===== src/rtl/glitch_sequencer.sv =====
`default_nettype none
// ============================================================================
// Module  : glitch_sequencer
// Brief   : In-line bus fault injector: delay, N pulses of stuck/xor/random
//           corruption separated by gaps. Optional LFSR: GLITCH_SEQ_LFSR_EN.
// Revision: 1.0 - initial release
// ============================================================================
module glitch_sequencer #(
    parameter int          BIT_LENGTH = 32,
    parameter int          CNT_WIDTH  = 16,
    parameter logic [31:0] LFSR_SEED  = 32'hACE1_2BAD
) (
    input  logic                  clk,
    input  logic                  reset,
    input  logic [BIT_LENGTH-1:0] in,
    output logic [BIT_LENGTH-1:0] out,
    input  logic                  arm,
    input  logic                  trigger,
    input  logic                  abort,
    input  logic [1:0]            mode,
    input  logic [BIT_LENGTH-1:0] value,
    input  logic [CNT_WIDTH-1:0]  delay,
    input  logic [CNT_WIDTH-1:0]  duration,
    input  logic [CNT_WIDTH-1:0]  gap,
    input  logic [7:0]            pulses,
    output logic                  busy,
    output logic                  active,
    output logic                  done
);

    typedef enum logic [2:0] {
        S_IDLE   = 3'd0,
        S_ARMED  = 3'd1,
        S_DELAY  = 3'd2,
        S_GLITCH = 3'd3,
        S_GAP    = 3'd4
    } state_t;

    localparam logic [CNT_WIDTH-1:0] c_CNT_ONE = CNT_WIDTH'(1);

    state_t                r_state;
    logic [1:0]            r_mode;
    logic [BIT_LENGTH-1:0] r_value;
    logic [CNT_WIDTH-1:0]  r_delay;
    logic [CNT_WIDTH-1:0]  r_dur;
    logic [CNT_WIDTH-1:0]  r_gap;
    logic [7:0]            r_pulses;
    logic [CNT_WIDTH-1:0]  r_cnt;
    logic [7:0]            r_left;
    logic                  r_fin;
    logic                  r_done;
    logic [BIT_LENGTH-1:0] r_out;
    logic                  r_active;
    logic [BIT_LENGTH-1:0] w_corrupt;

`ifdef GLITCH_SEQ_LFSR_EN
    localparam logic [31:0] c_LFSR_TAPS = 32'h8020_0003;

    logic [31:0]           r_lfsr;
    logic [BIT_LENGTH-1:0] r_held;
    logic [BIT_LENGTH-1:0] w_lfsr_word;
    logic [BIT_LENGTH-1:0] w_rand_held;
    logic                  w_first;

    genvar gi;
    generate
        for (gi = 0; gi < BIT_LENGTH; gi++) begin : g_lfsr_rep
            assign w_lfsr_word[gi] = r_lfsr[gi % 32];
        end
    endgenerate

    // The counter is reloaded with dur-1 on every pulse entry, so this marks a pulse's first edge
    assign w_first     = (r_cnt == (r_dur - c_CNT_ONE));
    assign w_rand_held = w_first ? w_lfsr_word : r_held;

    always_ff @(posedge clk) begin
        if (reset) begin
            r_lfsr <= LFSR_SEED;
        end else begin
            r_lfsr <= {1'b0, r_lfsr[31:1]} ^ (r_lfsr[0] ? c_LFSR_TAPS : 32'h0);
        end
    end
`endif

    always_comb begin
        w_corrupt = in ^ r_value;
        case (r_mode)
            2'd0:    w_corrupt = r_value;
            2'd1:    w_corrupt = in ^ r_value;
`ifdef GLITCH_SEQ_LFSR_EN
            2'd2:    w_corrupt = w_lfsr_word;
            2'd3:    w_corrupt = w_rand_held;
`endif
            default: w_corrupt = in ^ r_value;
        endcase
    end

    always_ff @(posedge clk) begin
        if (reset) begin
            r_state  <= S_IDLE;
            r_mode   <= '0;
            r_value  <= '0;
            r_delay  <= '0;
            r_dur    <= '0;
            r_gap    <= '0;
            r_pulses <= '0;
            r_cnt    <= '0;
            r_left   <= '0;
            r_fin    <= 1'b0;
            r_done   <= 1'b0;
        end else begin
            r_done <= r_fin && !abort;
            r_fin  <= 1'b0;
            if (abort) begin
                r_state <= S_IDLE;
            end else begin
                case (r_state)
                    S_IDLE: begin
                        if (arm) begin
                            r_mode   <= mode;
                            r_value  <= value;
                            r_delay  <= delay;
                            r_dur    <= (duration == '0) ? c_CNT_ONE : duration;
                            r_gap    <= gap;
                            r_pulses <= (pulses == 8'd0) ? 8'd1 : pulses;
                            r_state  <= S_ARMED;
                        end
                    end
                    S_ARMED: begin
                        if (trigger) begin
                            r_left <= r_pulses;
                            if (r_delay != '0) begin
                                r_cnt   <= r_delay - c_CNT_ONE;
                                r_state <= S_DELAY;
                            end else begin
                                r_cnt   <= r_dur - c_CNT_ONE;
                                r_state <= S_GLITCH;
                            end
                        end
                    end
                    S_DELAY, S_GAP: begin
                        if (r_cnt == '0) begin
                            r_cnt   <= r_dur - c_CNT_ONE;
                            r_state <= S_GLITCH;
                        end else begin
                            r_cnt <= r_cnt - c_CNT_ONE;
                        end
                    end
                    S_GLITCH: begin
                        if (r_cnt != '0) begin
                            r_cnt <= r_cnt - c_CNT_ONE;
                        end else if (r_left == 8'd1) begin
                            r_fin   <= 1'b1;
                            r_state <= S_IDLE;
                        end else begin
                            r_left <= r_left - 8'd1;
                            if (r_gap != '0) begin
                                r_cnt   <= r_gap - c_CNT_ONE;
                                r_state <= S_GAP;
                            end else begin
                                r_cnt <= r_dur - c_CNT_ONE;
                            end
                        end
                    end
                    default: r_state <= S_IDLE;
                endcase
            end
        end
    end

    // Corruption follows the state held before the edge, so an abort edge still corrupts
    always_ff @(posedge clk) begin
        if (reset) begin
            r_out    <= '0;
            r_active <= 1'b0;
`ifdef GLITCH_SEQ_LFSR_EN
            r_held   <= '0;
`endif
        end else begin
            if (r_state == S_GLITCH) begin
                r_out    <= w_corrupt;
                r_active <= 1'b1;
            end else begin
                r_out    <= in;
                r_active <= 1'b0;
            end
`ifdef GLITCH_SEQ_LFSR_EN
            if (r_state == S_GLITCH) begin
                r_held <= w_rand_held;
            end
`endif
        end
    end

    assign out    = r_out;
    assign active = r_active;
    assign done   = r_done;
    assign busy   = (r_state != S_IDLE);

endmodule
`default_nettype wire


===== config.mk =====
export PLATFORM = asap7
export DESIGN_NAME = glitch_sequencer
export DESIGN_NICKNAME = d
export VERILOG_FILES = /design/src/rtl/glitch_sequencer.sv
export SDC_FILE = /design/constraint.sdc
export NUM_CORES = 1
export LEC_CHECK = 0
export ABC_AREA = 1
export BUFFER_PORTS_ARGS = -buffer_cell BUFx2_ASAP7_75t_R
export CAP_MARGIN = 20
export CELL_PAD_IN_SITES_DETAIL_PLACEMENT = 1
export CELL_PAD_IN_SITES_GLOBAL_PLACEMENT = 1
export CORE_MARGIN = 1.2
export CORE_UTILIZATION = 49
export CORNER = TC
export DETAILED_ROUTE_END_ITERATION = 10
export PLACE_DENSITY_LB_ADDON = 0.1
export REMOVE_ABC_BUFFERS = 1
export SYNTH_ARGS = -nofsm -noshare
export SYNTH_HDL_FRONTEND = slang
export SYNTH_SLANG_ARGS = --single-unit

===== constraint.sdc =====
# times in ps, capacitances in fF
create_clock -name clk -period 764 [get_ports clk]
set_input_delay 76.4 -clock clk [delete_from_list [all_inputs] [get_ports clk]]
set_output_delay 76.4 -clock clk [all_outputs]
set_load 1 [all_outputs]

==> results of run 1 <==
area by class of cell:
class                           instances  area share
Clock buffer                           18      0.0247
Clock inverter                         13      0.0191
Inverter                              117      0.0352
Multi-Input combinational cell        768       0.530
Sequential cell                       152       0.288
Tap cell                              122      0.0231
Timing Repair Buffer                  167      0.0803
logic make-up (layout without fill, tap and decap cells):
logic type	Yosys count	in the layout	synth area share
flops	152	152	0.324
compound gates	318	318	0.258
simple gates	416	416	0.299
buf+inv	176	315	0.0799
xor+xnor	34	34	0.0398
where the power goes:
part	switching, mW	leakage (nW)	internal (mW)
combinational	0.221	85.6	0.157
sequential	0.0296	34.1	0.275
clock	0.114	7.68	0.117
total	0.365	127	0.549
sequential cells by signal, summed over array words and instances, names as in the netlist:
signal and flops:
r_fin 1, done 1, r_gap 16, out 32
r_value 32, r_left 8, r_cnt 16, active 1
r_pulses 8, r_state 3, r_dur 16, r_mode 2
r_delay 16
worst min-delay path by stage:
stage	endpoint	cells past startpoint	from
2_1_floorplan	done$_SDFF_PP0_	1	r_fin$_SDFF_PP0_
3_5_place_dp	done$_SDFF_PP0_	1	r_fin$_SDFF_PP0_
6_report	r_gap[15]$_SDFFE_PP0P_	2	gap[15]
4_1_cts	r_gap[15]$_SDFFE_PP0P_	2	gap[15]
3_3_place_gp	done$_SDFF_PP0_	1	r_fin$_SDFF_PP0_
5_1_grt	r_gap[10]$_SDFFE_PP0P_	2	gap[10]
cell usage after synthesis, types with 2 or more instances:
cell type,count,share of area
DFFHQNx1,152,0.32
NAND2x1,128,0.082
INVx1,110,0.035
NOR2x1,103,0.066
OA21x2,84,0.063
OAI21x1,71,0.060
OA211x2,59,0.050
AOI21x1,53,0.045
AND3x1,50,0.032
BUFx2,41,0.022
NAND2x2,40,0.043
OR3x1,38,0.024
AO21x1,34,0.022
XOR2x2,31,0.036
AND2x2,17,0.011
NAND3x1,11,0.013
NOR3x1,9,0.011
AND4x1,7,0.0052
BUFx3,5,0.0032
BUFx6f,5,0.0053
NOR2x2,5,0.0053
AO21x2,4,0.0030
AOI211x1,3,0.0038
BUFx12f,3,0.0058
BUFx4f,3,0.0026
INVx2,3,0.0013
OAI22x1,3,0.0032
XNOR2x2,3,0.0035
AOI22x1,2,0.0021
INVx4,2,0.0013
OA22x2,2,0.0021
OR4x1,2,0.0015
OR5x1,2,0.0017
layout by cell type, fill, tap and decap left out, types with 4 or more instances in the layout:
cell type and n:
OAI21x1 71, NOR3x1 9, AOI21x1 53, AND4x1 7, NAND3x1 11, AND2x2 17
INVx1 108, BUFx2 161, XOR2x2 31, NAND2x1 128, INVx3 4, NAND2x2 40
OR3x1 38, AO21x2 4, BUFx10 16, OA21x2 84, AND3x1 50, BUFx3 4
AO21x1 34, DFFHQNx1 152, OA211x2 59, NOR2x1 103, NOR2x2 5
per-layer routing:
metal	vias up	routed length, um
M1	3903	-
M6	0	0
M3	423	1410
M4	111	267
M7	-	0
M5	0	124
M2	5253	1230
==> metrics, run 1 <==
pwr dens 5930 nW/um2; first-pass GRT wire length roughly 4800 um; Critical path buffers and inverters 3; cells along the critical path AND2x2 -> AND4x1 -> BUFx3 -> INVx4 -> BUFx6f -> NAND2x1 -> OA211x2; kind of end point of the critical path flip-flop; root buffer selected by CTS BUFx4; height of the chip 19.1 um; number of placement rows between 60 and 70; Critical Path Start r_state[1]$_SDFFE_PP0P_; H-Tree Level Count 4; share of the yosys chip area belonging to registers 0.324; routing layer with the top usage in global route M2; global-route usage over all layers 0.101; Core Footprint 274 um2; count of pins on the block boundary around 160; Routed WL per cell approximately 2.2 um; Post-DP HPWL 2230 um; crit path launch type flip-flop; netlist area before placement between 100 and 150 um2; logic depth of the worst path, buffers included 7; final antenna-violating net count 0; detailed-router iteration count before antenna repair 3; area used by multi-input combinational logic 81.7 um2; max-slew headroom at the worst pin 0.150; fillcell total 2,005; final critical delay including setup and external delays 483 ps; startpoint of the most critical register-to-register path r_state[1]$_SDFFE_PP0P_; count of max-cap constraint violations 0; count of hold buffers inserted by post-cts repair 0; maximum clock path buffer count 2; Final Instance Count excl. Fillers around 1,400; M2 track demand over resource in global routing 0.227; number of flip-flops and latches in the synthesized netlist 152; status completed; GR M4 Demand/Resource 0.0428; Final Util 0.563; last element of the critical path r_pulses[5]$_SDFFE_PP0P_; unrepaired setup endpoints after global routing no; Die Width 19.1 um; via count of the first global-routing pass around 9,600; Warnings, synthesis 1; Post-Route Setup TNS 0 ps; pin count of the biggest net entering global routing 97; sinks on the clock net roughly 150; critical path's top delay family buffers and inverters; setup clock skew after layout 7.23 ps; starting density of the core 0.500; Post-Place Cells ~1,300; path type of the worst min-delay path input port to flip-flop; fraction of layout instances using a drive strength above 1 0.369; area of the die 365 um2; Max Freq 2070 MHz; Setup Buffers After CTS 0; total power 914 uW; number of gates resized after cts 0; Final Max Slew Viols 0; register-to-register path setup slack 281 ps; destination of the worst register-to-register timing path r_pulses[5]$_SDFFE_PP0P_; area growth from synthesis to layout 12.5%; Main synth FF type DFFHQNx1; number of hold violations in the final report 0; smallest hold slack 13.2 ps; antenna cell count 0; Mapped Avg Cell Area 0.125 um2; worst path required time roughly 830 ps; total wire length after detailed routing 3030 um; Clock Latency Late Sink slightly below 90 ps; total non-filler cell area in the finished layout 154 um2; critical path data arrival time 552 ps; count of vias placed by the detailed router ~9,700; GR Layer Usage M3 0.197; leakage power total 127 nW; peak ir drop on the vdd network 2.80 mV; transition at the pin with the smallest max-transition slack approximately 270 ps; number of unique standard cell types used by synthesis 44; largest fanout of any net on the critical path 96; total placed instance area 147 um2; clock-pin slew on the worst setup and hold paths 18 ps; CP max stage delay 90 ps; crit path kind flip-flop to flip-flop; final count of negative-setup-slack endpoints 0; # DRC 0; number of cells traversed by the worst register-to-register path 7; final worst setup slack 281 ps; clock buffers created by TritonCTS 17; Post-Synthesis Cells around 1,100; final clock period utilization by the worst path 0.632; clock tree from TritonCTS done; slowest stage cell, crit path INVx4; post-synthesis async set-or-reset flop share 0; Sequential Area 44.3 um2; Starting DRT DRC Count 169; GRT Residual Overflow 0; IO Port Bufs 161; worst slack at placement between 300 and 400 ps; routability congestion estimate from global placement around 0.54; net count reported at finish 1,350; via count normalized by instance count 7.14
Note: power is estimated with default switching activity, not from simulation.
==> run 2, diff against run 1 <==
CORE_UTILIZATION = 46   (was 49)
clock period = 455 ps   (was 764 ps; I/O delays follow)
==> metrics, run 2 (synthesis gave the netlist of run 1 again) <==
status completed; total power 1.61 mW (+76%); total non-filler cell area in the finished layout 168 um2 (+8.8%); global-route usage over all layers 0.107 (+0.00599); Starting DRT DRC Count 179 (+5.9%); crit path launch type flip-flop; register-to-register path setup slack 62 ps (-219 ps); sinks on the clock net 152 (unchanged); Final Instance Count excl. Fillers 1,547 (+14%); total wire length after detailed routing 3410 um (+13%); count of pins on the block boundary 162 (unchanged); final antenna-violating net count 0 (unchanged); via count of the first global-routing pass 10,400 (+9.3%); pin count of the biggest net entering global routing 78 (-20%); area used by multi-input combinational logic 81.7 um2 (unchanged); Setup Buffers After CTS 0 (unchanged); final critical delay including setup and external delays 393 ps (-90.2 ps); count of max-cap constraint violations 0 (unchanged); routability congestion estimate from global placement 0.557 (+2.8%); transition at the pin with the smallest max-transition slack 187 ps (-85.1 ps); M2 wire length 1380 um (+13%); Core Footprint 292 um2 (+6.6%); smallest hold slack 6.08 ps (-7.09 ps); leakage power total 143 nW (+12%); Post-Place Cells 1,339 (+0.98%); number of placement rows 63 (+3.3%); clock share of power 0.266 (+0.014); starting density of the core 0.469 (-0.0311); fillcell total 2,202 (+9.8%); max-slew headroom at the worst pin 0.416 (+0.266); H-Tree Level Count 4 (unchanged); area of the die 386 um2 (+5.7%); fraction of layout instances using a drive strength above 1 0.452 (+0.0826); total placed instance area 148 um2 (+0.77%); commonest cells after routing, fill and taps aside BUFx2, DFFHQNx1, NAND2x1; setup clock skew after layout 8.82 ps (+1.60 ps); critical path data arrival time 458 ps (-95 ps); final clock period utilization by the worst path 0.863 (+0.231); pwr dens 9590 nW/um2 (+62%); Comb pwr share 0.414 (about the same); routed length on M4 250 um (-6.4%); largest fanout of any net on the critical path 77 (-20%); antenna cell count 0 (unchanged); number of hold violations in the final report 0 (unchanged); height of the chip 19.7 um (+2.8%); switching power share of the total 0.372 (-0.0272); final worst setup slack 62.5 ps (-219 ps); Post-DP HPWL 2300 um (+3.0%); kind of end point of the critical path flip-flop; routed length on M3 1650 um (+17%); area growth from synthesis to layout 22.4%; GRT Residual Overflow 0 (unchanged); worst path required time 520 ps (-313 ps); Routed WL per cell 2.20 um (-1.3%); clock-pin slew on the worst setup and hold paths 16 ps (-2 ps); Internal Power 1.01 mW (+84%); detailed-router iteration count before antenna repair 4 (+1); crit path kind flip-flop to flip-flop; most common cell after layout, fill and taps aside BUFx2; IO Port Bufs 161 (unchanged); path type of the worst min-delay path input port to flip-flop; net count reported at finish 1,536 (+14%); peak ir drop on the vdd network 3.37 mV (+21%); root buffer selected by CTS BUFx4; Sequential Area 44.3 um2 (unchanged); unrepaired setup endpoints after global routing no; Max Freq 2550 MHz (+23%); Final Max Slew Viols 0 (unchanged); Net Switching 598 uW (+64%); Final Util 0.574 (+0.0114); Post-Route Setup TNS 0 ps (unchanged); first-pass GRT wire length 5320 um (+11%); # DRC 0 (unchanged); clock tree from TritonCTS done; Die Width 19.7 um (+2.8%); worst slack at placement 78.0 ps (-225 ps); sequential power share 0.320 (-0.014); final count of negative-setup-slack endpoints 0 (unchanged); via count normalized by instance count 6.93 (-3.0%); Clock Latency Late Sink 89 ps (about the same); clock buffers created by TritonCTS 17 (unchanged); count of vias placed by the detailed router 10,700 (+11%); maximum clock path buffer count 2 (unchanged)
run 2: changes by cell type in the layout (fill, tap and decap cells not counted), sizes merged:
cell     previous run  this run
INV               123       122
CKINVDC             7         1
BUF               185       378
run 2: power groups by stage:
stage | Clock (mW) | Sequential [mW] | Combinational (mW)
5_1_grt | 0.443 | 0.517 | 0.698
2_1_floorplan | 0 | 0.520 | 0.555
3_3_place_gp | 0 | 0.526 | 0.632
4_1_cts | 0.432 | 0.514 | 0.661
6_report | 0.428 | 0.514 | 0.666
3_5_place_dp | 0 | 0.526 | 0.635
run 2: metal layers:
layer,share of wire,global-route usage
M7,0,0
M2,0.40,0.245
M5,0.037,0.0325
M4,0.073,0.0336
M6,0,0
M3,0.48,0.212
run 2: critical path, cell delays in order, from the launching register on:
cell and delay [ps]:
DFFHQNx1 72, INVx2 20, AND3x1 38, INVx4 15, BUFx6f 51, NOR2x1 40, NOR2x1 20, OAI21x1 17
BUFx3 32, AND2x2 26, AOI211x1 14
run 2: path summary, 6_finish.rpt:
| kind | from | depth (start not counted) | end |
|---|---|---|---|
| min | value[28] | 3 | r_value[28]$_SDFFE_PP0P_ |
| max | r_state[1]$_SDFFE_PP0P_ | 10 | r_left[6]$_SDFFE_PP0P_ |
| min reg2reg | r_fin$_SDFF_PP0_ | 1 | done$_SDFF_PP0_ |
| max reg2reg | r_state[1]$_SDFFE_PP0P_ | 10 | r_left[6]$_SDFFE_PP0P_ |
run 2: what timing repair did:
item,4_1_cts,5_1_grt
gates resized for setup,0,0
hold buffers,160,17
endpoints found under the hold margin,124,17
run 2: final cells by class:
| type | count | share of cell area |
|---|---|---|
| multi-input combinational | 768 | 0.487 |
| sequential | 152 | 0.264 |
| timing repair buffer | 353 | 0.157 |
| clock buffer | 25 | 0.0330 |
| inverter | 117 | 0.0324 |
| tap | 126 | 0.0219 |
| clock inverter | 6 | 0.00426 |
==> run 3, diff against run 2 <==
CORE_MARGIN = unset   (was 1.2)
==> metrics, run 3 (synthesis gave the netlist of run 1 again) <==
number of gates resized after cts 0 (unchanged); Die Width 19.3 um (-2.0%); via count of the first global-routing pass 10,300 (-1.7%); via count normalized by instance count 6.85 (-1.1%); M2 wire length 1340 um (-2.5%); startpoint of the most critical register-to-register path r_state[1]$_SDFFE_PP0P_; largest fanout of any net on the critical path 13 (-83%); H-Tree Level Count 4 (unchanged); count of max-cap constraint violations 0 (unchanged); pin count of the biggest net entering global routing 67 (-14%); height of the chip 19.3 um (-2.0%); total power 1.62 mW (+0.97%); count of pins on the block boundary 162 (unchanged); number of hold violations in the final report 0 (unchanged); register-to-register path setup slack 57 ps (-6 ps); number of cells traversed by the worst register-to-register path 8 (-2); Worst Hold Path Cells 4 (+1); fraction of layout instances using a drive strength above 1 0.446 (-0.00585); Max Freq 2510 MHz (-1.5%); critical path data arrival time 468 ps (+10 ps); max-slew headroom at the worst pin 0.502 (+0.0859); worst min-delay path startpoint abort; final clock period utilization by the worst path 0.876 (+0.0130); # DRC 0 (unchanged); first-pass GRT wire length 5170 um (-3.0%); starting density of the core 0.467 (-0.00147); crit path launch type flip-flop; Final Max Slew Viols 0 (unchanged); crit path kind flip-flop to flip-flop; count of hold buffers inserted by post-cts repair 152 (-5.0%); count of vias placed by the detailed router 10,500 (-2.0%); clock tree from TritonCTS done; Core Footprint 293 um2 (+0.31%); Starting DRT DRC Count 158 (-12%); worst path required time 525 ps (+4 ps); global-route usage over all layers 0.109 (+0.00199); routed length on M3 1590 um (-4.0%); area of the die 371 um2 (-4.0%); number of placement rows 63 (unchanged); net count reported at finish 1,520 (-1.0%); Final Util 0.569 (-0.00444); unrepaired setup endpoints after global routing no; total wire length after detailed routing 3260 um (-4.3%); maximum clock path buffer count 2 (unchanged); Post-Place Cells 1,340 (+0.075%); leakage power total 143 nW (-0.23%); final count of negative-setup-slack endpoints 0 (unchanged); peak ir drop on the vdd network 4.30 mV (+28%); GRT Residual Overflow 0 (unchanged); routability congestion estimate from global placement 0.582 (+4.5%); final antenna-violating net count 0 (unchanged); destination of the worst register-to-register timing path out[12]$_SDFF_PP0_; area growth from synthesis to layout 21.9%; endpoint of the worst hold-timing path r_fin$_SDFF_PP0_; final critical delay including setup and external delays 398 ps (+5.94 ps); root buffer selected by CTS BUFx4; Clock Latency Late Sink 86 ps (-3 ps); path type of the worst min-delay path input port to flip-flop; kind of end point of the critical path flip-flop; commonest cells after routing, fill and taps aside BUFx2, DFFHQNx1, NAND2x1; highest metal layer with signal wires M5; most common cell after layout, fill and taps aside BUFx2; transition at the pin with the smallest max-transition slack 159 ps (-27.5 ps); pwr dens 9730 nW/um2 (+1.4%); clock-pin slew on the worst setup and hold paths 18 ps (about the same); Setup Buffers After CTS 0 (unchanged); clock buffers created by TritonCTS 17 (unchanged); smallest hold slack 7.07 ps (+0.992 ps); Routed WL per cell 2.13 um (-3.4%); sinks on the clock net 152 (unchanged); setup clock skew after layout 6.11 ps (-2.71 ps); detailed-router iteration count before antenna repair 3 (-1); IO Port Bufs 161 (unchanged); Final Instance Count excl. Fillers 1,532 (-0.97%); routed length on M4 230 um (-8.0%); antenna cell count 0 (unchanged); status completed; Post-DP HPWL 2290 um (-0.37%)
-- run 3: cell types whose count changed in the layout (fill, tap and decap cells not counted) --
cell    delta
INVx6      +2
BUFx24     +1
BUFx10     -2
BUFx4f     +1
BUFx3      +1
BUFx2     -19
BUFx6f     +1
-- run 3: power breakdown --
group          total [mW]  switching, mW  internal, mW
Clock               0.451          0.173         0.278
Combinational       0.659          0.378         0.281
Sequential          0.513         0.0500         0.463
Total                1.62          0.601          1.02
-- run 3: layer usage --
metal,GRT usage,up-vias
M1,-,4244
M2,0.253,5715
M3,0.217,435
M4,0.0335,107
M5,0.0299,0
M6,0,0
M7,0,-
-- run 3: per-stage QoR --
step / instance area (um2) / setup WS, ps / TNS, ps
5_1_grt: 167 / 41.0 / 0
6_report: 167 / 56.5 / 0
3_3_place_gp: 149 / 65.0 / 0
2_1_floorplan: 131 / -318 / -35167
4_1_cts: 166 / 57.5 / 0
3_5_place_dp: 149 / 59.3 / 0
-- run 3: worst max path at each step --
stage | start | cells after the start | end
floorplan | r_state[1]$_SDFFE_PP0P_ | 5 | r_pulses[0]$_SDFFE_PP0P_
global placement | r_state[1]$_SDFFE_PP0P_ | 8 | out[25]$_SDFF_PP0_
detailed placement | r_state[1]$_SDFFE_PP0P_ | 8 | out[16]$_SDFF_PP0_
CTS | r_state[1]$_SDFFE_PP0P_ | 8 | out[12]$_SDFF_PP0_
global route | r_state[1]$_SDFFE_PP0P_ | 8 | out[12]$_SDFF_PP0_
finish | r_state[1]$_SDFFE_PP0P_ | 8 | out[12]$_SDFF_PP0_
-- run 3: worst max-delay path: stages (launching register included) --
cell and delay, ps:
DFFHQNx1 70, INVx2 23, AND3x1 48, INVx4 29, OR3x1 80, BUFx3 58
NAND2x2 21, OR3x1 19, AND3x1 24
-- run 3: cell type report --
type	count	area, um2
Fill cell	2202	126
Sequential cell	152	44.3
Clock buffer	24	5.74
Inverter	117	5.42
Tap cell	126	3.67
Timing Repair Buffer	337	25.1
Multi-Input combinational cell	768	81.7
Clock inverter	8	0.948
